Note: the PDK is modified. The flow below ran on IHP SG13G2 with a modified .lib file, in which the cells' delays, pin capacitances and power were randomly rescaled. The results are therefore not those of the original IHP SG13G2. The other PDK files (.lef, .gds, wire RC) are unchanged.

`config.mk`:
```
export PLATFORM = ihp-sg13g2
export DESIGN_NAME = gcd_ctrl
export DESIGN_NICKNAME = d
export VERILOG_FILES = /design/src/rtl/gcd_ctrl.sv
export SDC_FILE = /design/constraint.sdc
export NUM_CORES = 1
export LEC_CHECK = 0
export ABC_AREA = 1
export CORE_MARGIN = 20
export CORE_UTILIZATION = 45
export CTS_CLUSTER_SIZE = 7
export DETAILED_ROUTE_END_ITERATION = 16
export DONT_BUFFER_PORTS = 1
export GPL_TIMING_DRIVEN = 0
export LIB_FILES = /design/modified/sg13g2_stdcell_typ_1p20V_25C.lib
export PLACE_DENSITY = 0.62
export SLEW_MARGIN = 20
export SYNTH_ARGS = -nofsm -noshare
export SYNTH_HDL_FRONTEND = slang
export SYNTH_SLANG_ARGS = --single-unit
```
`constraint.sdc`:
```
create_clock -name clk -period 3.26 [get_ports clk]
set_clock_uncertainty 0.1 [all_clocks]
set_input_delay 0.652 -clock clk [delete_from_list [all_inputs] [get_ports clk]]
set_output_delay 0.652 -clock clk [all_outputs]
set_load 0.05 [all_outputs]
```
`src/rtl/gcd_ctrl.sv`:
```
// ============================================================================
// Module   : gcd_ctrl
// Purpose  : Moore control FSM for a 32-bit subtractive GCD datapath with a
//            start/done handshake, a saturating iteration counter and an
//            optional runaway timeout (enabled by defining GCD_TIMEOUT_EN).
// Revision : 1.0 - initial release
// ============================================================================
`default_nettype none

module gcd_ctrl #(
  parameter int          CNT_W    = 16,
  parameter int unsigned MAX_ITER = 32'h0000_FFFF
) (
  input  logic             clk,
  input  logic             rst,
  input  logic             start,
  input  logic             lt,
  input  logic             gt,
  input  logic             eq,
  input  logic             zero,
  output logic             lda,
  output logic             ldb,
  output logic             sel_in,
  output logic             sel1,
  output logic             sel2,
  output logic             busy,
  output logic             done,
  output logic             err,
  output logic [CNT_W-1:0] iter_cnt
);

  typedef enum logic [2:0] {
    S_IDLE    = 3'd0,
    S_LOAD_A  = 3'd1,
    S_LOAD_B  = 3'd2,
    S_COMPARE = 3'd3,
    S_SUB_A   = 3'd4,
    S_SUB_B   = 3'd5,
    S_DONE    = 3'd6,
    S_ERR     = 3'd7
  } state_t;

  localparam logic [CNT_W-1:0] c_CNT_MAX = {CNT_W{1'b1}};

  state_t           r_state;
  state_t           w_next;
  logic [CNT_W-1:0] r_iter_cnt;
  logic             w_timeout;

`ifdef GCD_TIMEOUT_EN
  assign w_timeout = (r_iter_cnt == CNT_W'(MAX_ITER));
`else
  logic w_unused_max_iter;
  assign w_unused_max_iter = (MAX_ITER == 0);
  assign w_timeout         = 1'b0;
`endif

  always_ff @(posedge clk) begin
    if (rst) begin
      r_state    <= S_IDLE;
      r_iter_cnt <= '0;
    end else begin
      r_state <= w_next;
      case (r_state)
        S_LOAD_A: r_iter_cnt <= '0;
        S_SUB_A,
        S_SUB_B: begin
          if (r_iter_cnt != c_CNT_MAX)
            r_iter_cnt <= r_iter_cnt + 1'b1;
        end
        default: r_iter_cnt <= r_iter_cnt;
      endcase
    end
  end

  // Status priority in COMPARE: zero, equal, timeout, then direction.
  always_comb begin
    w_next = S_IDLE;
    case (r_state)
      S_IDLE:    w_next = start ? S_LOAD_A : S_IDLE;
      S_LOAD_A:  w_next = S_LOAD_B;
      S_LOAD_B:  w_next = S_COMPARE;
      S_COMPARE: begin
        if (zero)           w_next = S_ERR;
        else if (eq)        w_next = S_DONE;
        else if (w_timeout) w_next = S_ERR;
        else if (gt)        w_next = S_SUB_A;
        else if (lt)        w_next = S_SUB_B;
        else                w_next = S_ERR;
      end
      S_SUB_A:   w_next = S_COMPARE;
      S_SUB_B:   w_next = S_COMPARE;
      S_DONE:    w_next = S_IDLE;
      S_ERR:     w_next = S_IDLE;
      default:   w_next = S_IDLE;
    endcase
  end

  always_comb begin
    lda    = 1'b0;
    ldb    = 1'b0;
    sel_in = 1'b0;
    sel1   = 1'b0;
    sel2   = 1'b0;
    busy   = (r_state != S_IDLE);
    done   = 1'b0;
    err    = 1'b0;
    case (r_state)
      S_LOAD_A: begin
        lda    = 1'b1;
        sel_in = 1'b1;
      end
      S_LOAD_B: begin
        ldb    = 1'b1;
        sel_in = 1'b1;
      end
      S_SUB_A: begin
        lda  = 1'b1;
        sel2 = 1'b1;
      end
      S_SUB_B: begin
        ldb  = 1'b1;
        sel1 = 1'b1;
      end
      S_DONE: done = 1'b1;
      S_ERR: begin
        done = 1'b1;
        err  = 1'b1;
      end
      default: ;
    endcase
  end

  assign iter_cnt = r_iter_cnt;

endmodule

`default_nettype wire
```
`ihp-sg13g2_excerpts/config.mk`:
```
# Some lines of ihp-sg13g2/config.mk
# A value set with ?= is a default, which the design's own settings replace.
export DONT_USE_CELLS += \
sg13g2_lgcp_1 \
sg13g2_sighold \
sg13g2_slgcp_1 \
sg13g2_dfrbp_2
export MIN_ROUTING_LAYER    ?= Metal2
export MAX_ROUTING_LAYER    ?= Metal5
```
`ihp-sg13g2_excerpts/tech.lef`:
```
# Some lines of ihp-sg13g2/lef/sg13g2_tech.lef
LAYER Metal2
  TYPE ROUTING ;
  DIRECTION VERTICAL ;
  PITCH 0.48 ;
  WIDTH 0.20 ;
END Metal2
LAYER Metal3
  TYPE ROUTING ;
  DIRECTION HORIZONTAL ;
  PITCH 0.42 ;
  WIDTH 0.20 ;
END Metal3
LAYER Metal4
  TYPE ROUTING ;
  DIRECTION VERTICAL ;
  PITCH 0.48 ;
  WIDTH 0.20 ;
END Metal4
LAYER Metal5
  TYPE ROUTING ;
  DIRECTION HORIZONTAL ;
  PITCH 0.42 ;
  WIDTH 0.20 ;
END Metal5
# Some lines of ihp-sg13g2/lef/sg13g2_stdcell.lef
SITE CoreSite
  CLASS CORE ;
  SIZE 0.48 BY 3.78 ;
END CoreSite
```
`ihp-sg13g2_excerpts/setRC.tcl`:
```
# Some lines of ihp-sg13g2/setRC.tcl
# kohm/um and pF/um, for estimates until the routed wires are extracted.
set_layer_rc -layer Metal2 -resistance 2.53519E-03 -capacitance 1.69121E-04
set_layer_rc -layer Metal3 -resistance 1.54329E-03 -capacitance 1.82832E-04
set_layer_rc -layer Metal4 -resistance 6.31424E-04 -capacitance 1.66454E-04
set_layer_rc -layer Metal5 -resistance 6.84051E-04 -capacitance 8.57431E-05
set_wire_rc -signal -resistance 2.07259E-03 -capacitance 1.73072E-04
set_wire_rc -clock -resistance 2.48603E-03 -capacitance 1.44812E-04
```
`ihp-sg13g2_excerpts/modified/cells.lib`:
```
/* Modified .lib (not the original IHP SG13G2 values) */
/* An excerpt, not the whole library; the values are the modified ones that the flow read. It holds,
   for a selection of cell families, the type with the most instances after synthesis (run 1). Some
   cells of the worst setup path after layout (run 1) are included. Delay tables are given for some
   arcs of that path, cut to the rows and columns near its slews and loads. Further tables are
   examples, with their first few index points only. Other cells, attributes and tables are omitted.
   */
/* /design/modified/sg13g2_stdcell_typ_1p20V_25C.lib (modified) */
library (sg13g2_stdcell_typ_1p20V_25C) {
  delay_model : table_lookup;
  capacitive_load_unit (1,pf);
  leakage_power_unit : "1pW";
  time_unit : "1ns";
  voltage_unit : "1V";
  nom_voltage : 1.2;
  power_lut_template (POWER_7x7ds1) {
    variable_1 : input_transition_time;
    variable_2 : total_output_net_capacitance;
  }
  lu_table_template (TIMING_DELAY_7x7ds1) {
    variable_1 : input_net_transition;
    variable_2 : total_output_net_capacitance;
  }
  power_lut_template (passive_POWER_7x1ds1) {
    variable_1 : input_transition_time;
  }
  cell (sg13g2_a221oi_1) {
    area : 14.5152;
    cell_leakage_power : 179.956;
    pin (Y) {
      direction : "output";
      function : "!((A1*A2)+(B1*B2)+C1)";
      max_capacitance : 0.3;
      timing () {
        related_pin : "A1";
        timing_sense : negative_unate;
        timing_type : combinational;
        cell_rise (TIMING_DELAY_7x7ds1) {
          index_1 ("0.0186, 0.0966");
          index_2 ("0.001, 0.0234");
          values ( \
            "0.180475, 0.519421", \
            "0.228382, 0.570882" \
          );
        }
      }
    }
    pin (A1) {
      direction : "input";
      capacitance : 0.00355986;
    }
    pin (A2) {
      direction : "input";
      capacitance : 0.00360296;
    }
    pin (B1) {
      direction : "input";
      capacitance : 0.00350944;
    }
    pin (B2) {
      direction : "input";
      capacitance : 0.00362471;
    }
    pin (C1) {
      direction : "input";
      capacitance : 0.00342708;
    }
  }
  cell (sg13g2_and3_1) {
    area : 12.7008;
    cell_leakage_power : 155.462;
    pin (X) {
      direction : "output";
      function : "(A*B*C)";
      max_capacitance : 0.3;
      timing () {
        related_pin : "A";
        timing_sense : positive_unate;
        timing_type : combinational;
        cell_fall (TIMING_DELAY_7x7ds1) {
          index_1 ("0.0186, 0.0966");
          index_2 ("0.001, 0.0234, 0.039");
          values ( \
            "0.0693808, 0.134964, 0.175213", \
            "0.109303, 0.176579, 0.216947" \
          );
        }
      }
    }
    pin (A) {
      direction : "input";
      capacitance : 0.00286536;
    }
    pin (B) {
      direction : "input";
      capacitance : 0.00284128;
    }
    pin (C) {
      direction : "input";
      capacitance : 0.0028504;
    }
  }
  cell (sg13g2_and3_2) {
    area : 12.7008;
    pin (X) {
      direction : "output";
      function : "(A*B*C)";
      max_capacitance : 0.6;
      timing () {
        related_pin : "A";
        timing_sense : positive_unate;
        timing_type : combinational;
        cell_rise (TIMING_DELAY_7x7ds1) {
          index_1 ("0.174, 0.3294");
          index_2 ("0.001, 0.0468");
          values ( \
            "0.200271, 0.304703", \
            "0.248533, 0.357276" \
          );
        }
      }
    }
    pin (A) {
      direction : "input";
      capacitance : 0.00288654;
    }
    pin (B) {
      direction : "input";
      capacitance : 0.00285207;
    }
    pin (C) {
      direction : "input";
      capacitance : 0.00285646;
    }
  }
  cell (sg13g2_buf_1) {
    area : 7.2576;
    cell_leakage_power : 200.777;
    pin (X) {
      direction : "output";
      function : "A";
      max_capacitance : 0.3;
    }
    pin (A) {
      direction : "input";
      capacitance : 0.00224076;
    }
  }
  cell (sg13g2_buf_4) {
    area : 14.5152;
    pin (X) {
      direction : "output";
      function : "A";
      max_capacitance : 1.2;
      timing () {
        related_pin : "A";
        timing_sense : positive_unate;
        timing_type : combinational;
        cell_fall (TIMING_DELAY_7x7ds1) {
          index_1 ("0.0966, 0.174, 0.3294");
          index_2 ("0.001, 0.0936, 0.156");
          values ( \
            "0.126803, 0.20962, 0.254794", \
            "0.158147, 0.243613, 0.288746", \
            "0.202748, 0.294366, 0.339655" \
          );
        }
      }
    }
    pin (A) {
      direction : "input";
      capacitance : 0.00366513;
    }
  }
  cell (sg13g2_buf_8) {
    area : 23.5872;
    pin (X) {
      direction : "output";
      function : "A";
      max_capacitance : 2.4;
      timing () {
        related_pin : "A";
        timing_sense : positive_unate;
        timing_type : combinational;
        cell_rise (TIMING_DELAY_7x7ds1) {
          index_1 ("0.0966, 0.174");
          index_2 ("0.001, 0.1872, 0.312");
          values ( \
            "0.118972, 0.212973, 0.268495", \
            "0.150211, 0.246705, 0.302108" \
          );
        }
      }
    }
    pin (A) {
      direction : "input";
      capacitance : 0.00848012;
    }
  }
  cell (sg13g2_dfrbpq_1) {
    area : 48.9888;
    cell_leakage_power : 689.197;
    pin (Q) {
      direction : "output";
      function : "IQ";
      max_capacitance : 0.3;
    }
    pin (CLK) {
      direction : "input";
      capacitance : 0.00337901;
      internal_power () {
        rise_power (passive_POWER_7x1ds1) {
          index_1 ("0.0186, 0.0966, 0.174");
          values ( \
            "0.00972118, 0.00938124, 0.00940447" \
          );
        }
      }
    }
    pin (D) {
      direction : "input";
      capacitance : 0.00173194;
    }
    pin (RESET_B) {
      direction : "input";
      capacitance : 0.00620573;
    }
    ff (IQ,IQN) {
      clear : "RESET_B'";
      clocked_on : "CLK";
      next_state : "D";
    }
  }
  cell (sg13g2_dfrbpq_2) {
    area : 50.8032;
    pin (Q) {
      direction : "output";
      function : "IQ";
      max_capacitance : 0.6;
      timing () {
        related_pin : "CLK";
        timing_sense : non_unate;
        timing_type : rising_edge;
        cell_rise (TIMING_DELAY_7x7ds1) {
          index_1 ("0.0186, 0.0966, 0.174");
          index_2 ("0.078, 0.1296");
          values ( \
            "0.424206, 0.531618", \
            "0.480467, 0.58802", \
            "0.518911, 0.626267" \
          );
        }
      }
    }
    pin (CLK) {
      direction : "input";
      capacitance : 0.00339045;
    }
    pin (D) {
      direction : "input";
      capacitance : 0.0017364;
    }
    pin (RESET_B) {
      direction : "input";
      capacitance : 0.00625948;
    }
    ff (IQ,IQN) {
      clear : "RESET_B'";
      clocked_on : "CLK";
      next_state : "D";
    }
  }
  cell (sg13g2_inv_1) {
    area : 5.4432;
    cell_leakage_power : 107.735;
    pin (Y) {
      direction : "output";
      function : "!(A)";
      max_capacitance : 0.3;
      timing () {
        related_pin : "A";
        timing_sense : negative_unate;
        timing_type : combinational;
        cell_rise (TIMING_DELAY_7x7ds1) {
          index_1 ("0.0186, 0.0966");
          index_2 ("0.001, 0.0234, 0.039");
          values ( \
            "0.0267341, 0.110366, 0.166578", \
            "0.0517834, 0.165593, 0.224045" \
          );
        }
      }
    }
    pin (A) {
      direction : "input";
      capacitance : 0.00430117;
    }
  }
  cell (sg13g2_mux2_1) {
    area : 18.144;
    cell_leakage_power : 246.339;
    pin (X) {
      direction : "output";
      function : "(!S*A0)+(S*A1)";
      max_capacitance : 0.3;
      timing () {
        related_pin : "A0";
        timing_sense : positive_unate;
        timing_type : combinational;
        cell_rise (TIMING_DELAY_7x7ds1) {
          index_1 ("0.0186, 0.0966, 0.174");
          index_2 ("0.001, 0.0234, 0.039");
          values ( \
            "0.0762072, 0.144328, 0.187146", \
            "0.110464, 0.178905, 0.221816", \
            "0.133775, 0.203078, 0.246127" \
          );
        }
      }
    }
    pin (A0) {
      direction : "input";
      capacitance : 0.00297519;
    }
    pin (A1) {
      direction : "input";
      capacitance : 0.00308653;
    }
    pin (S) {
      direction : "input";
      capacitance : 0.00540383;
    }
  }
  cell (sg13g2_nand2_1) {
    area : 7.2576;
    cell_leakage_power : 81.2456;
    pin (Y) {
      direction : "output";
      function : "!(A*B)";
      max_capacitance : 0.3;
      timing () {
        related_pin : "A";
        timing_sense : negative_unate;
        timing_type : combinational;
        cell_fall (TIMING_DELAY_7x7ds1) {
          index_1 ("0.0186, 0.0966");
          index_2 ("0.001, 0.0234");
          values ( \
            "0.0458269, 0.188696", \
            "0.0804554, 0.25171" \
          );
        }
      }
      internal_power () {
        related_pin : "B";
        rise_power (POWER_7x7ds1) {
          index_1 ("0.0186, 0.0966, 0.174");
          index_2 ("0.001, 0.0234");
          values ( \
            "0.0013427, 0.00144426", \
            "0.0012377, 0.00135056", \
            "0.00131778, 0.00130811" \
          );
        }
      }
    }
    pin (A) {
      direction : "input";
      capacitance : 0.00317452;
    }
    pin (B) {
      direction : "input";
      capacitance : 0.00327593;
    }
  }
  cell (sg13g2_nor2_1) {
    area : 7.2576;
    cell_leakage_power : 126.044;
    pin (Y) {
      direction : "output";
      function : "!(A+B)";
      max_capacitance : 0.3;
      internal_power () {
        related_pin : "B";
        rise_power (POWER_7x7ds1) {
          index_1 ("0.0186, 0.0966");
          index_2 ("0.001, 0.0234, 0.039");
          values ( \
            "0.0015888, 0.00188597, 0.00188775", \
            "0.00152947, 0.00170581, 0.00173107" \
          );
        }
      }
    }
    pin (A) {
      direction : "input";
      capacitance : 0.00431777;
    }
    pin (B) {
      direction : "input";
      capacitance : 0.00414507;
    }
  }
  cell (sg13g2_nor3_2) {
    area : 16.3296;
    pin (Y) {
      direction : "output";
      function : "!(A+B+C)";
      max_capacitance : 0.6;
      timing () {
        related_pin : "B";
        timing_sense : negative_unate;
        timing_type : combinational;
        cell_rise (TIMING_DELAY_7x7ds1) {
          index_1 ("0.0186, 0.0966");
          index_2 ("0.001, 0.0468");
          values ( \
            "0.0918705, 0.382541", \
            "0.126726, 0.423853" \
          );
        }
      }
    }
    pin (A) {
      direction : "input";
      capacitance : 0.00817876;
    }
    pin (B) {
      direction : "input";
      capacitance : 0.00816756;
    }
    pin (C) {
      direction : "input";
      capacitance : 0.00791203;
    }
  }
  cell (sg13g2_o21ai_1) {
    area : 9.072;
    cell_leakage_power : 225.419;
    pin (Y) {
      direction : "output";
      function : "!((A1+A2)*B1)";
      max_capacitance : 0.3;
      timing () {
        related_pin : "A1";
        timing_sense : negative_unate;
        timing_type : combinational;
        cell_rise (TIMING_DELAY_7x7ds1) {
          index_1 ("0.0186, 0.0966");
          index_2 ("0.001, 0.0234");
          values ( \
            "0.0848887, 0.284006", \
            "0.121092, 0.325161" \
          );
        }
      }
    }
    pin (A1) {
      direction : "input";
      capacitance : 0.00367499;
    }
    pin (A2) {
      direction : "input";
      capacitance : 0.00364125;
    }
    pin (B1) {
      direction : "input";
      capacitance : 0.0034985;
    }
  }
  cell (sg13g2_or2_1) {
    area : 9.072;
    cell_leakage_power : 119.491;
    pin (X) {
      direction : "output";
      function : "(A+B)";
      max_capacitance : 0.3;
      timing () {
        related_pin : "A";
        timing_sense : positive_unate;
        timing_type : combinational;
        cell_rise (TIMING_DELAY_7x7ds1) {
          index_1 ("0.0186, 0.0966");
          index_2 ("0.001, 0.0234, 0.039");
          values ( \
            "0.082859, 0.179841, 0.243688", \
            "0.13749, 0.235241, 0.299166" \
          );
        }
      }
    }
    pin (A) {
      direction : "input";
      capacitance : 0.00278969;
    }
    pin (B) {
      direction : "input";
      capacitance : 0.00259575;
    }
  }
  cell (sg13g2_tiehi) {
    area : 7.2576;
    cell_leakage_power : 54.5821;
    pin (L_HI) {
      direction : "output";
      function : "1";
    }
  }
}
```
# results with the modified .lib
Word level (Yosys, flattened, before mapping)
Cells that the tools add are included.

Register bits after elaboration: 19. Latch bits: 0. RAM bits: 0. Bits in read-only memories: 0. Input bits: 7. Output and inout bits: 24. Logic and storage cells: 37. Memories: 0.

Add/sub/neg operators: 1. $mul: 0. Div/mod/pow operators: 0. $lt $le $gt $ge: 0. Equality and inequality tests: 9. Shift-type cells: 0. Muxes and demuxes: 15. Bitwise operators: 0. Reduce and logical (&&, ||, !) cells: 10.

Operators with widths (count): $pmux 16 s2 (1); $add 16x1->16 const B (1); $mux 16 (1); $ne 16x16->1 const B (1); $pmux 3 s5 (1); $eq 3x3->1 const B (4); $reduce_or 2->1 (5); $mux 1 (8); $mux 2 (4); $eq 3x2->1 const B (2); $eq 3x1->1 const B (1); $logic_not 3->1 (1); $reduce_bool 3->1 (1); $reduce_or 3->1 (1); $ne 2x2->1 const B (1); $reduce_and 2->1 (1); $reduce_bool 2->1 (1).

Longest topological paths before layout
Gate-level depths: netlist (run 1).

Word-level depth: 5. Depth in mapped cells: 11. Gate-level depth less buffers: 11.

Worst setup path before layout (run 1)
Ideal clock, no wire load.

Path kind: reg2reg. Start: register r_iter_cnt[0], in the netlist iter_cnt[0]. End: register r_iter_cnt[2], in the netlist iter_cnt[2]. Library setup time: 0.179 ns. Arrival: 2.804 ns. Required time: 2.981 ns. Slack: 0.178 ns. Stages on the path, launching flop included: 12. Path buffers: 2. Clock period less this slack: 3.082 ns. Path through: dfrbpq_1 and3_2 nand4_1 nor3_2 nand4_1 nor3_2 nand4_1 buf_4 nand2_2 buf_8 nand2b_1 and3_1.

Longest elaborated chain between the ends: 3. Elaborated cells between the ends (all ways): 6. Those cells by class: 1 x add/sub; 2 x eq/ne; 2 x mux; 1 x reduce/logical.

Ends and longest elaborated chain: start: declaration (line 47) `logic [CNT_W-1:0] r_iter_cnt;`; start signal: assignment (line 69) `r_iter_cnt <= r_iter_cnt + 1'b1;`; start signal: assignment (line 71) `default: r_iter_cnt <= r_iter_cnt;`; $add 16x1->16 / $ne 16x16->1 (equally long branches) (line 69, 68); $mux 16 / $ne 2x2->1 (equally long branches); $pmux 16 s2 / $reduce_and 2->1 (equally long branches).

Several ways; a longest one is shown, not always the timed one. The select of a mux whose other input is x is not followed. A chain may end at the register's enable or synchronous reset.

Final worst setup path (run 1)
Start: register r_iter_cnt[0], in the netlist iter_cnt[0]. End: register r_iter_cnt[4], in the netlist iter_cnt[4].

Same word-level chain as after synthesis.

Cells and area after synthesis (run 1), for the excerpt's cell types
Instances and area: nor2_1 (count 28, area 203.2 sq um); inv_1 (count 28, area 152.4 sq um); nand2_1 (count 24, area 174.2 sq um); dfrbpq_1 (count 19, area 930.8 sq um); o21ai_1 (count 16, area 145.2 sq um); and3_1 (count 9, area 114.3 sq um); buf_1 (count 3, area 21.8 sq um); buf_8 (count 2, area 47.2 sq um); nor3_2 (count 2, area 32.7 sq um); mux2_1 (count 1, area 18.1 sq um); a221oi_1 (count 1, area 14.5 sq um); buf_4 (count 1, area 14.5 sq um); and3_2 (count 1, area 12.7 sq um); or2_1 (count 1, area 9.1 sq um); tiehi (count 1, area 7.3 sq um); other types (8) (count 37, area 341.1 sq um); total (count 174, area 2239.0 sq um).

Cell delays on the worst setup path of the routed design (run 1)
Loads are pin plus wire capacitance. Wire resistance can move a delay away from a plain table lookup.

Path kind: reg2reg. Clock arrival at the launching flip-flop: 0.2545 ns.

Arcs: dfrbpq_2 (pins CLK -> Q, transitions rise -> rise, wire delay to the input 0.0000 ns, slew at the input 0.0621 ns, load capacitance 0.0783 pF, arc delay 0.4547 ns, arrival at the output 0.7092 ns); and3_2 (pins A -> X, transitions rise -> rise, wire delay to the input 0.0011 ns, slew at the input 0.2469 ns, load capacitance 0.0118 pF, arc delay 0.2481 ns, arrival at the output 0.9584 ns); nand4_1 (pins A -> Y, transitions rise -> fall, wire delay to the input 0.0001 ns, slew at the input 0.0643 ns, load capacitance 0.0031 pF, arc delay 0.1359 ns, arrival at the output 1.0945 ns); buf_2 (pins A -> X, transitions fall -> fall, wire delay to the input 0.0000 ns, slew at the input 0.1820 ns, load capacitance 0.0148 pF, arc delay 0.1809 ns, arrival at the output 1.2754 ns); nor3_2 (pins B -> Y, transitions fall -> rise, wire delay to the input 0.0002 ns, slew at the input 0.0507 ns, load capacitance 0.0094 pF, arc delay 0.1598 ns, arrival at the output 1.4354 ns); nand4_1 (pins A -> Y, transitions rise -> fall, wire delay to the input 0.0001 ns, slew at the input 0.1606 ns, load capacitance 0.0041 pF, arc delay 0.1919 ns, arrival at the output 1.6274 ns); buf_2 (pins A -> X, transitions fall -> fall, wire delay to the input 0.0000 ns, slew at the input 0.2065 ns, load capacitance 0.0156 pF, arc delay 0.1894 ns, arrival at the output 1.8169 ns); nor3_2 (pins B -> Y, transitions fall -> rise, wire delay to the input 0.0003 ns, slew at the input 0.0533 ns, load capacitance 0.0175 pF, arc delay 0.2130 ns, arrival at the output 2.0302 ns); nand4_1 (pins D -> Y, transitions rise -> fall, wire delay to the input 0.0003 ns, slew at the input 0.2231 ns, load capacitance 0.0047 pF, arc delay 0.2525 ns, arrival at the output 2.2830 ns); buf_4 (pins A -> X, transitions fall -> fall, wire delay to the input 0.0000 ns, slew at the input 0.2158 ns, load capacitance 0.0275 pF, arc delay 0.1950 ns, arrival at the output 2.4781 ns); nand2_2 (pins A -> Y, transitions fall -> rise, wire delay to the input 0.0002 ns, slew at the input 0.0529 ns, load capacitance 0.0205 pF, arc delay 0.0931 ns, arrival at the output 2.5714 ns); buf_8 (pins A -> X, transitions rise -> rise, wire delay to the input 0.0002 ns, slew at the input 0.1286 ns, load capacitance 0.0154 pF, arc delay 0.1392 ns, arrival at the output 2.7109 ns); buf_4 (pins A -> X, transitions rise -> rise, wire delay to the input 0.0002 ns, slew at the input 0.0335 ns, load capacitance 0.0410 pF, arc delay 0.1414 ns, arrival at the output 2.8526 ns); nand2_1 (pins A -> Y, transitions rise -> fall, wire delay to the input 0.0006 ns, slew at the input 0.0709 ns, load capacitance 0.0060 pF, arc delay 0.1052 ns, arrival at the output 2.9583 ns); and3_1 (pins A -> X, transitions fall -> fall, wire delay to the input 0.0001 ns, slew at the input 0.0841 ns, load capacitance 0.0056 pF, arc delay 0.1168 ns, arrival at the output 3.0751 ns).

Arrival: 3.0752 ns. Required time: 3.2525 ns. Slack: 0.1773 ns.

# results with the modified .lib
==> reports/summary.md, run 1 <==
Family with the most delay on the worst path: simple AND/OR/NAND/NOR gates. Hold repair after CTS inserted 0 buffers. In the synthesized netlist, the number of instances is 174.

For this run, the slowest stage of the critical path takes 0.45 ns. The worst setup path is launched from a flip-flop. After synthesis the cells add up to 2240 sq um.

The repair_antennas step left the layout with diodes totalling 0. The power density normalized to cell area is 246 nW/um^2. In the detailed route, the total length drawn on Metal3 is 1960 um. Yosys attributes the largest share of cell area to sg13g2_dfrbpq_1, sg13g2_nor2_1, sg13g2_nand3_1. The summed negative setup slack over all endpoints is 0 ns. Master cell of the clock root buffer: sg13g2_buf_4. The synthesis-to-layout area growth was 16.3%; the maximum fanout count along the critical path was 8. The worst hold path stage count works out to 1.

The normalized max-slew margin is 0.611, and the leakage power of the design is 131 nW. Entering global routing, the biggest net connects 9 pins. The number of antenna-violating nets in the routed design was 0. Summed over all nets, wire length on Metal4 after detailed routing comes to 168 um. The biggest area contributor in the post-synthesis netlist is sg13g2_dfrbpq_1.

The signal on the critical path passes through and3_2, nand4_1, buf_2, nor3_2, nand4_1, buf_2, nor3_2, nand4_1, buf_4, nand2_2, buf_8, buf_4, nand2_1, and3_1. The fraction of synthesized cell area taken by the top area cell type is 0.416, and the clock transition at the register clock pins on the worst setup and hold paths after CTS is 0.06 ns. The tools report the number of max-slew violations in the final report as 0. VDD sags by at most 1800 uV. The depth of the worst register-to-register path works out to 14.

The final period utilization is 0.946. The routed layout has 1207 vias. In the layout the commonest cells are sg13g2_nor2_1, sg13g2_inv_1, sg13g2_nand2_1, sg13g2_nand3_1, sg13g2_tiehi. For this run the aggregate overflow at the end of global routing stands at 0. The number of hold violations in the final report is 0. The design received a total of 0 well taps at floorplan.

Slew at the pin closest to its max-slew limit: 0.974 ns. The tools report the first-pass GRT wire length as 7130 um. The die is 111 um wide.

The worst setup path is of the flip-flop to flip-flop kind. The clock passes through at most 2 buffers. STA puts the critical path data required time at 3.25 ns.

The run gives 0.416 as the share of synthesized area occupied by flip-flops and latches. The worst hold path belongs to the class primary input to flip-flop. After synthesis, the netlist uses 23 different library cells. Counting stages on the worst path, the most repeated cell is sg13g2_nand4_1. For this design the top-level I/O count stands at 31. The share of layout cells above drive strength 1 works out to 0.0977.

Mean number of vias per cell: 5.61. For the initial antenna violation count, the log shows 0. The core region is 4500 sq um. A synthesized cell averages 12.9 sq um.

Data arrives at the worst endpoint at 3.08 ns. The worst setup path is captured at a flip-flop. TritonCTS built the clock tree. The post-detailed-routing wire length is 4550 um, and the total clock buffers created by CTS is 5. The run gives 0 as the number of max-fanout violations in the final report. In this run the vertical extent of the chip is 111 um. Row generation in the floorplan step produced 17 rows. The global placer's final weighted congestion was 0.514; the number of gates on the worst path with buffers counted was 14. The run gives 0.497 as the initial core utilization. The reported max-cap violation count is 0, and the H-tree depth reported by CTS is 2. Timing would allow up to 324 MHz.

The run finished with clean final reports. The tools report the count of yosys warnings during synthesis as 1. The number of synthesized register bits is 19. The tree built by TritonCTS fans out to 19 sinks.

Setup violations remaining at the end of the flow were counted as 0. After the last flow step, the layout net total stands at 223. For this run, design rule violations remaining after detail routing come to 0.

The highest layer touched by signal routing is Metal5. The slowest cell on the critical path is sg13g2_dfrbpq_2. The die area is 12200 sq um.

In this run the tool buffered the top-level ports with 0 buffer cells. The HPWL after detailed placement is 3430 um. The global-route usage over all layers is 0.0527. The number of buffers and inverters on the critical path is 5. The average wire length per cell after detail routing is 21.2 um.

In this run, the number of DRC markers left after iteration 0 of detailed routing was 62. The logs give 0.25 ns for the clock latency of the later-clocked register in the worst-skew pair and 0.640 mW for the total chip power. The minimum clock period after layout was 3.08 ns. For the number of detailed-routing iterations run before antenna repair, the log shows 4. The logs give 1155 for the number of global-route vias before repair and 2420 um for the wire length on Metal2.
-- metal layers --
layer	up-vias	GRT usage
Metal1	638	-
Metal2	540	0.133
Metal5	-	0
Metal4	2	0
Metal3	27	0.0838
-- kinds of logic (layout without fill, tap and decap cells) --
logic type | count (synthesis) | count (layout) | synth area share
other cells | 1 | 19 | 0.00324
flops | 19 | 19 | 0.416
compound gates | 18 | 18 | 0.0754
mux | 1 | 1 | 0.00810
buf+inv | 35 | 58 | 0.109
simple gates | 100 | 100 | 0.389
-- worst paths after layout --
check / slack [ns] / start / end
worst max-delay path: 0.18 / iter_cnt[0]$_SDFFE_PP0P_ / iter_cnt[4]$_SDFFE_PP0P_
worst min-delay path: 0.38 / rst / r_state[2]$_SDFF_PP0_
worst max register to register: 0.18 / iter_cnt[0]$_SDFFE_PP0P_ / iter_cnt[4]$_SDFFE_PP0P_
worst min register to register: 0.56 / r_state[2]$_SDFF_PP0_ / r_state[2]$_SDFF_PP0_
-- cells in the mapped netlist --
| library cell | number |
|---|---|
| sg13g2_dfrbpq_1 | 19 |
| sg13g2_buf_1 | 3 |
| sg13g2_and3_1 | 9 |
| sg13g2_or2_1 | 1 |
| sg13g2_buf_8 | 2 |
| sg13g2_and3_2 | 1 |
| sg13g2_inv_1 | 28 |
| sg13g2_tiehi | 1 |
| sg13g2_buf_4 | 1 |
| sg13g2_o21ai_1 | 16 |
| sg13g2_nor2_1 | 28 |
| sg13g2_nor3_1 | 4 |
| sg13g2_nor3_2 | 2 |
| sg13g2_a221oi_1 | 1 |
| sg13g2_nand2_2 | 1 |
| sg13g2_and2_1 | 5 |
| sg13g2_a21oi_1 | 1 |
| sg13g2_nand4_1 | 3 |
| sg13g2_nand2_1 | 24 |
| sg13g2_nand3_1 | 21 |
| sg13g2_inv_2 | 1 |
| sg13g2_nand2b_1 | 1 |
| sg13g2_mux2_1 | 1 |
-- flip-flops by register name, summed over array words and instances (netlist names) --
name,count
iter_cnt,16
r_state,3
-- power breakdown --
| part | internal, mW | switching, mW |
|---|---|---|
| combinational | 0.0384 | 0.107 |
| sequential | 0.316 | 0.0665 |
| clock | 0.0518 | 0.0601 |
| total | 0.406 | 0.234 |
-- timing repair --
item,4_1_cts,5_1_grt
setup buffers,4,8
resized for setup,3,4
endpoints found under the setup margin,16,10
pin swaps,0,4
-- per-stage QoR --
step | util | std cells | cell area (sq um) | hold WS, ns | worst slack [ns]
after floorplan | - | 192 | 2370 | 0.496 | 0.178
after global placement | 0.526 | 192 | 2370 | 0.553 | -0.256
after detailed placement | 0.534 | 197 | 2410 | 0.537 | -0.597
after CTS | 0.562 | 207 | 2530 | 0.369 | 0.0428
after global routing | 0.578 | 215 | 2600 | 0.359 | -0.0207
final | 0.578 | 215 | 2600 | 0.376 | 0.177
-- area by class of cell --
class                      instances  area (sq um)
buffer                             6          83.5
clock buffer                       6          87.1
fill                             267          1900
inverter                          29           160
multi-input combinational        119          1060
sequential                        19           936
tie                               19           138
timing repair buffer              17           142
Power figures use the tool's default switching activity.
==> run 2, diff against run 1 <==
--- a/config.mk
+++ b/config.mk
@@ -6,14 +6,16 @@
 export NUM_CORES = 1
 export LEC_CHECK = 0
 export ABC_AREA = 1
+export CELL_PAD_IN_SITES_DETAIL_PLACEMENT = 1
+export CELL_PAD_IN_SITES_GLOBAL_PLACEMENT = 2
 export CORE_MARGIN = 20
-export CORE_UTILIZATION = 45
+export CORE_UTILIZATION = 33
 export CTS_CLUSTER_SIZE = 7
 export DETAILED_ROUTE_END_ITERATION = 16
 export DONT_BUFFER_PORTS = 1
 export GPL_TIMING_DRIVEN = 0
 export LIB_FILES = /design/modified/sg13g2_stdcell_typ_1p20V_25C.lib
-export PLACE_DENSITY = 0.62
+export PLACE_DENSITY = 0.76
 export SLEW_MARGIN = 20
 export SYNTH_ARGS = -nofsm -noshare
 export SYNTH_HDL_FRONTEND = slang
==> constraint.sdc (replaced) <==
create_clock -name clk -period 2.8 [get_ports clk]
set_clock_uncertainty 0.1 [all_clocks]
set_input_delay 0.56 -clock clk [delete_from_list [all_inputs] [get_ports clk]]
set_output_delay 0.56 -clock clk [all_outputs]
set_load 0.05 [all_outputs]
# results with the modified .lib
==> run 2 against run 1 <==
The run now ends with setup timing unresolved; via count increased by 4.8%; clock power increased by 29%; global-route usage about the same; largest power group unchanged.
==> reports/summary.md, run 2 (synthesis results as in run 1) <==
The flow ran to the end, but the final reports show violations. The final reports fail on setup timing. The Metal4 layer wire length in the routed design came out at 112 um (-33%). The number of global-route vias before repair is 1297 (+12%), and the violation count after the first detailed-route iteration is 36 (-42%).

The highest metal layer carrying signal wires in the routed design is Metal4. The run gives -0.0891 ns (-0.266 ns) as the worst setup margin. The run gives 0 (unchanged) as the count of inserted antenna diode cells. The logs give 0.610 (-0.00108) for the normalized max-slew margin and 11 (+11) for the number of setup violations in the final report.

The area growth from synthesis to layout is 21.4%. The number of detailed-routing iterations run before antenna repair was 4 (unchanged); the maximum fanout count along the critical path was 8 (unchanged). The vertical extent of the die is 122 um (+11%).

The run gives 1350 uV (-25%) as the worst vdd rail ir drop. The clock transition at the register clock pins on the worst setup and hold paths after CTS is 0.06 ns (about the same), and the total clock buffers created by CTS is 5 (unchanged). The run gives 0 (unchanged) as the number of tap cells inserted. The tools report the number of antenna-violating nets in the routed design as 0 (unchanged). The tools report the master cell of the clock root buffer as sg13g2_buf_4. The average wire length per cell after detail routing works out to 24.5 um (+16%). Data arrival at the endpoint of the critical path: 2.88 ns (-0.20 ns). The final hold slack came out at 0.277 ns (-0.0985 ns).

Setup repair after global routing could not meet its margin everywhere. The worst hold path stage count is 1 (unchanged). The tools report the summed negative setup slack over all endpoints as -0.726 ns (-0.726 ns). The power density normalized to cell area came out at 289 nW/um^2 (+17%). The run gives 0 (unchanged) as the remaining global-route overflow. The count of input and output buffers was 0 (unchanged); the share of layout cells above drive strength 1 was 0.146 (+0.0484). The minimum clock period after layout is 2.89 ns (-0.194 ns). The number of buffers between clock root and the deepest sink was 2 (unchanged); the final-stage net count was 225 (+0.90%).

For the H-tree depth reported by CTS, the log shows 2 (unchanged). For the number of hold buffers added after cts, the log shows 0 (unchanged). The worst setup path is captured at a flip-flop.

The required time reported for the critical path endpoint is 2.79 ns (-0.46 ns). The flip-flop count of the largest register after layout came out at 16 (unchanged). The overall via count from detail_route came out at 1265 (+4.8%).

The worst setup path is launched from a flip-flop. The number of max-fanout violations in the final report is 0 (unchanged), and the number of hold violations in the final report is 0 (unchanged). The clock latency of the later-clocked register in the worst-skew pair is 0.26 ns (about the same). The logs give 5370 um (+18%) for the post-detailed-routing wire length and 0.0529 (+0.000208) for the global-route usage over all layers.

The startpoint identified for the worst hold timing path is rst. The run gives 0.344 (-0.154) as the initial core utilization. The critical path is of the flip-flop to flip-flop type. For the number of sinks on the clock net, the log shows 19 (unchanged). The fmax is 346 MHz (+6.7%), and the global placer's final weighted congestion is 0.501 (-2.4%). The run gives 0 (unchanged) as the number of remaining DRC errors. The tools report the slack of the worst reg-to-reg path as -0.09 ns (-0.27 ns). The worst register-to-register path begins at iter_cnt[0]$_SDFFE_PP0P_. The initial antenna violation count came out at 0 (unchanged). TritonCTS built the clock tree. The placeable core region is 6520 sq um (+45%), and the depth of the worst register-to-register path is 14 (unchanged). The number of rows created at floorplan was 21 (+4). The tools report the worst-case hold path end point as r_state[2]$_SDFF_PP0_.

Routed length on Metal3: 2140 um (+9.2%). The run gives 15000 sq um (+23%) as the die area. The mean number of vias per cell was 5.78 (+2.9%); the number of top-level pins was 31 (unchanged). In this run the worst hold path is classified as primary input to flip-flop. The final period utilization was 1.03 (+0.0862).

In the layout the commonest cells are sg13g2_nor2_1, sg13g2_inv_1, sg13g2_nand3_1, sg13g2_nand2_1, sg13g2_tiehi. The leakage power of the design came out at 229 nW (+74%). The width of the die came out at 122 um (+11%). The logs give 0 (unchanged) for the number of max-slew violations in the final report and 8560 um (+20%) for the first-pass GRT wire length.

The run gives 4160 um (+21%) as the half-perimeter wire length of the detailed placement result. The reported max-cap violation count was 0 (unchanged). The slew at the pin closest to its max-slew limit works out to 0.977 ns (+0.00270 ns). The pin count of the biggest net entering global routing was 9 (unchanged).

In this run the critical register-to-register path is captured at iter_cnt[8]$_SDFFE_PP0P_. For the wire length on Metal2, the log shows 3120 um (+29%).
==> run 2: changes by cell type in the layout (fill, tap and decap cells not counted), moves of 2 or more <==
cell	before	now
sg13g2_buf_4	9	7
sg13g2_nand2_2	1	6
sg13g2_buf_8	2	4
sg13g2_buf_2	2	4
sg13g2_nand2_1	24	19
==> run 2: stage by stage <==
stage | worst slack [ns] | power (mW) | util | area, sq um | instances
after global routing | -0.264 | 0.828 | 0.417 | 2720 | 219
after global placement | -0.589 | 0.618 | 0.365 | 2380 | 192
after floorplan | -0.108 | 0.581 | - | 2380 | 192
after CTS | -0.170 | 0.791 | 0.414 | 2690 | 217
after detailed placement | -1.02 | 0.628 | 0.371 | 2420 | 197
final | -0.0891 | 0.785 | 0.417 | 2720 | 219
==> run 2: worst max-delay path by stage <==
stage                                   startpoint                  endpoint  depth (start not counted)
final                     iter_cnt[0]$_SDFFE_PP0P_  iter_cnt[8]$_SDFFE_PP0P_                         14
after floorplan           iter_cnt[0]$_SDFFE_PP0P_  iter_cnt[2]$_SDFFE_PP0P_                         11
after CTS                 iter_cnt[0]$_SDFFE_PP0P_  iter_cnt[8]$_SDFFE_PP0P_                         14
after global placement    iter_cnt[3]$_SDFFE_PP0P_  iter_cnt[9]$_SDFFE_PP0P_                         10
after global routing      iter_cnt[0]$_SDFFE_PP0P_  iter_cnt[2]$_SDFFE_PP0P_                         14
after detailed placement  iter_cnt[3]$_SDFFE_PP0P_  iter_cnt[8]$_SDFFE_PP0P_                         11
==> run 2: worst max-delay path, cell delays in order, from the launching register on <==
cell and delay (ns):
sg13g2_dfrbpq_2 0.45, sg13g2_and3_2 0.25, sg13g2_nand4_1 0.14, sg13g2_buf_2 0.18
sg13g2_nor3_2 0.15, sg13g2_nand4_1 0.19, sg13g2_buf_2 0.19, sg13g2_nor3_2 0.14
sg13g2_nand4_1 0.21, sg13g2_buf_4 0.19, sg13g2_nand2_2 0.09, sg13g2_buf_8 0.14
sg13g2_buf_8 0.11, sg13g2_nand2_1 0.09, sg13g2_and3_1 0.11
==> run 2: power by group <==
group | internal, mW | switching, mW
logic | 0.0559 | 0.139
clock network | 0.0666 | 0.0786
registers | 0.368 | 0.0772
total | 0.490 | 0.295
==> run 2: cell type report <==
type / count / area [sq um]
clock buffers: 8 / 102
tie cells: 19 / 138
flip-flops and latches: 19 / 938
inverters: 29 / 161
repair buffers: 19 / 216
fillers: 493 / 3800
multi-input cells: 119 / 1080
plain buffers: 6 / 83.5
==> run 2: what timing repair did <==
item,4_1_cts,5_1_grt
endpoints found under the setup margin,20,20
setup buffers,12,3
resized for setup,14,3
pin swaps,9,10
==> run 2: per-layer routing <==
layer / global-route usage / vias up
Metal5: 0 / -
Metal4: 0 / 0
Metal3: 0.0777 / 27
Metal2: 0.142 / 594
Metal1: - / 644
==> run 3, diff against run 2 <==
--- a/config.mk
+++ b/config.mk
@@ -20,3 +20,4 @@
 export SYNTH_ARGS = -nofsm -noshare
 export SYNTH_HDL_FRONTEND = slang
 export SYNTH_SLANG_ARGS = --single-unit
+export TNS_END_PERCENT = 5
# results with the modified .lib
==> run 3 against run 2 <==
The flow still finishes with violations (setup timing); die area stayed put; final area is 0.13% lower; sequential power about the same; critical path depth unchanged; wire length shrank 4.4%; cell count is 0.46% lower; sequential share of layout area is essentially flat.
==> reports/summary.md, run 3 (synthesis results as in run 1) <==
The flow ran to the end, but the final reports show violations. The checks that failed: setup timing. The initial antenna violation count was 0 (unchanged). Mean number of vias per cell: 5.53 (-4.3%).

The width of the die came out at 122 um (unchanged). STA classifies the critical path endpoint as a flip-flop. The first-pass GRT wire length is 8030 um (-6.2%), and the power density normalized to cell area is 288 nW/um^2 (-0.21%). The run gives 0.500 (-0.16%) as the global placer's final weighted congestion. The routed length on Metal3 is 2110 um (-1.4%), and the data arrival at the endpoint of the critical path is 2.84 ns (-0.04 ns).

The number of sinks on the clock net is 19 (unchanged). Vertical extent of the die: 122 um (unchanged). For the global-route usage over all layers, the log shows 0.0499 (-0.00302). Classification of the worst-slack hold path: primary input to flip-flop.

For the cell total after placement, the log shows 197 (unchanged). For the remaining global-route overflow, the log shows 0 (unchanged). Number of max-slew violations in the final report: 0 (unchanged). The delay of the slowest cell on the worst path is 0.45 ns (about the same). For the number of tap cells inserted, the log shows 0 (unchanged).

The run gives 0 (unchanged) as the reported max-cap violation count. The logs give 0 (unchanged) for the number of max-fanout violations in the final report and 5 (unchanged) for the total clock buffers created by CTS. The average wire length per cell after detail routing is 23.6 um (-3.9%), and the number of buffers between clock root and the deepest sink is 2 (unchanged).

The area growth from synthesis to layout is 21.2%. The count of input and output buffers came out at 0 (unchanged). The count of inserted antenna diode cells came out at 0 (unchanged). The Metal4 layer wire length in the routed design was 65 um (-42%). The required time reported for the critical path endpoint is 2.79 ns (about the same), and the non-filler instance count after layout is 218 (-0.46%). Number of top-level pins: 31 (unchanged). Slowest cell on the critical path: sg13g2_dfrbpq_2. The share of layout cells above drive strength 1 was 0.142 (-0.00392). The kind of critical path is flip-flop to flip-flop.

The post-detailed-routing wire length is 5130 um (-4.4%). The logs give 0.344 (unchanged) for the initial core utilization and 15000 sq um (unchanged) for the die area. The run gives 0.783 mW (-0.34%) as the total chip power. The number of setup violations in the final report came out at 11 (unchanged). The launching element type of the critical path is a flip-flop.

The run gives 41 (+14%) as the violation count after the first detailed-route iteration. The summed negative setup slack over all endpoints was -0.321 ns (+0.405 ns). The tools report the clock latency of the later-clocked register in the worst-skew pair as 0.26 ns (about the same). The run gives 0 (unchanged) as the number of hold violations in the final report.

The H-tree depth reported by CTS was 2 (unchanged); the number of rows created at floorplan was 21 (unchanged). Number of global-route vias before repair: 1263 (-2.6%). The flip-flop count of the largest register after layout was 16 (unchanged); the number of remaining DRC errors was 0 (unchanged). The tools report the worst setup timing slack at the placement stage as -0.925 ns (+0.0982 ns). The final period utilization came out at 1.02 (-0.0146). Number of detailed-routing iterations run before antenna repair: 4 (unchanged).

In the layout the commonest cells are sg13g2_nor2_1, sg13g2_inv_1, sg13g2_nand2_1, sg13g2_nand3_1, sg13g2_tiehi. Uppermost metal layer occupied by signal nets: Metal4. TritonCTS built the clock tree.

The final hold slack came out at 0.271 ns (-0.00641 ns). CTS placed an instance of sg13g2_buf_4 at the clock tree root. The normalized max-slew margin is 0.594 (-0.0159), and the minimum clock period after layout is 2.85 ns (-0.0409 ns). The wire length on Metal2 came out at 2960 um (-5.1%).

The final-stage net count was 224 (-0.44%). The slew at the pin closest to its max-slew limit is 1.02 ns (+0.0398 ns). The run gives 9 (unchanged) as the pin count of the biggest net entering global routing. The worst setup margin was -0.0482 ns (+0.0409 ns). Placeable core region: 6520 sq um (unchanged). The maximum fanout count along the critical path was 5 (-3). Worst vdd rail ir drop: 1630 uV (+21%).

Walking the worst path, the cells encountered are and3_2, nand4_1, buf_2, nor3_2, nand4_1, buf_2, nor3_2, nand4_1, buf_4, nand2_2, buf_8, buf_2, nand2_2, and3_1. The fmax was 351 MHz (+1.4%). The clock transition at the register clock pins on the worst setup and hold paths after CTS works out to 0.06 ns (about the same). The logs give 1205 (-4.7%) for the overall via count from detail_route and 4040 um (-3.0%) for the half-perimeter wire length of the detailed placement result.

The slack of the worst reg-to-reg path was -0.05 ns (+0.04 ns); the number of hold buffers added after cts was 0 (unchanged). The run gives 227 nW (-0.82%) as the leakage power of the design. Setup repair after global routing could not meet its margin everywhere. For the number of antenna-violating nets in the routed design, the log shows 0 (unchanged).
run 3: area by class of cell:
type,count,area [sq um]
fillers,504,3800
multi-input cells,119,1080
flip-flops and latches,19,936
repair buffers,18,216
inverters,29,163
tie cells,19,138
clock buffers,8,102
plain buffers,6,83.5
run 3: per-stage QoR:
step            util  cell area, sq um
2_1_floorplan      -              2380
3_3_place_gp   0.365              2380
3_5_place_dp   0.370              2410
4_1_cts        0.409              2660
5_1_grt        0.417              2710
6_report       0.417              2710
run 3: power breakdown:
| part | switching (mW) | internal, mW |
|---|---|---|
| Combinational | 0.135 | 0.0571 |
| Sequential | 0.0783 | 0.367 |
| Clock | 0.0775 | 0.0666 |
run 3: per-layer routing:
metal,GRT usage,vias up
Metal4,0.000974,0
Metal2,0.127,548
Metal5,0,-
Metal3,0.0777,15
Metal1,-,642
run 3: final timing paths:
check	start	to	cells after the start
setup reg to reg	iter_cnt[0]$_SDFFE_PP0P_	iter_cnt[7]$_SDFFE_PP0P_	14
hold reg to reg	r_state[2]$_SDFF_PP0_	r_state[2]$_SDFF_PP0_	3
hold / removal	rst	r_state[2]$_SDFF_PP0_	1
setup / recovery	iter_cnt[0]$_SDFFE_PP0P_	iter_cnt[7]$_SDFFE_PP0P_	14
run 3: timing repair:
action,in CTS,in global routing
resized for setup,15,3
setup buffers,10,3
endpoints found under the setup margin,20,20
pin swaps,8,6
run 3: critical path: cells and delay by family (launching register included):
kind	cells	cell delay [ns]
flops	1	0.45
simple gates	9	1.30
buf+inv	5	0.82
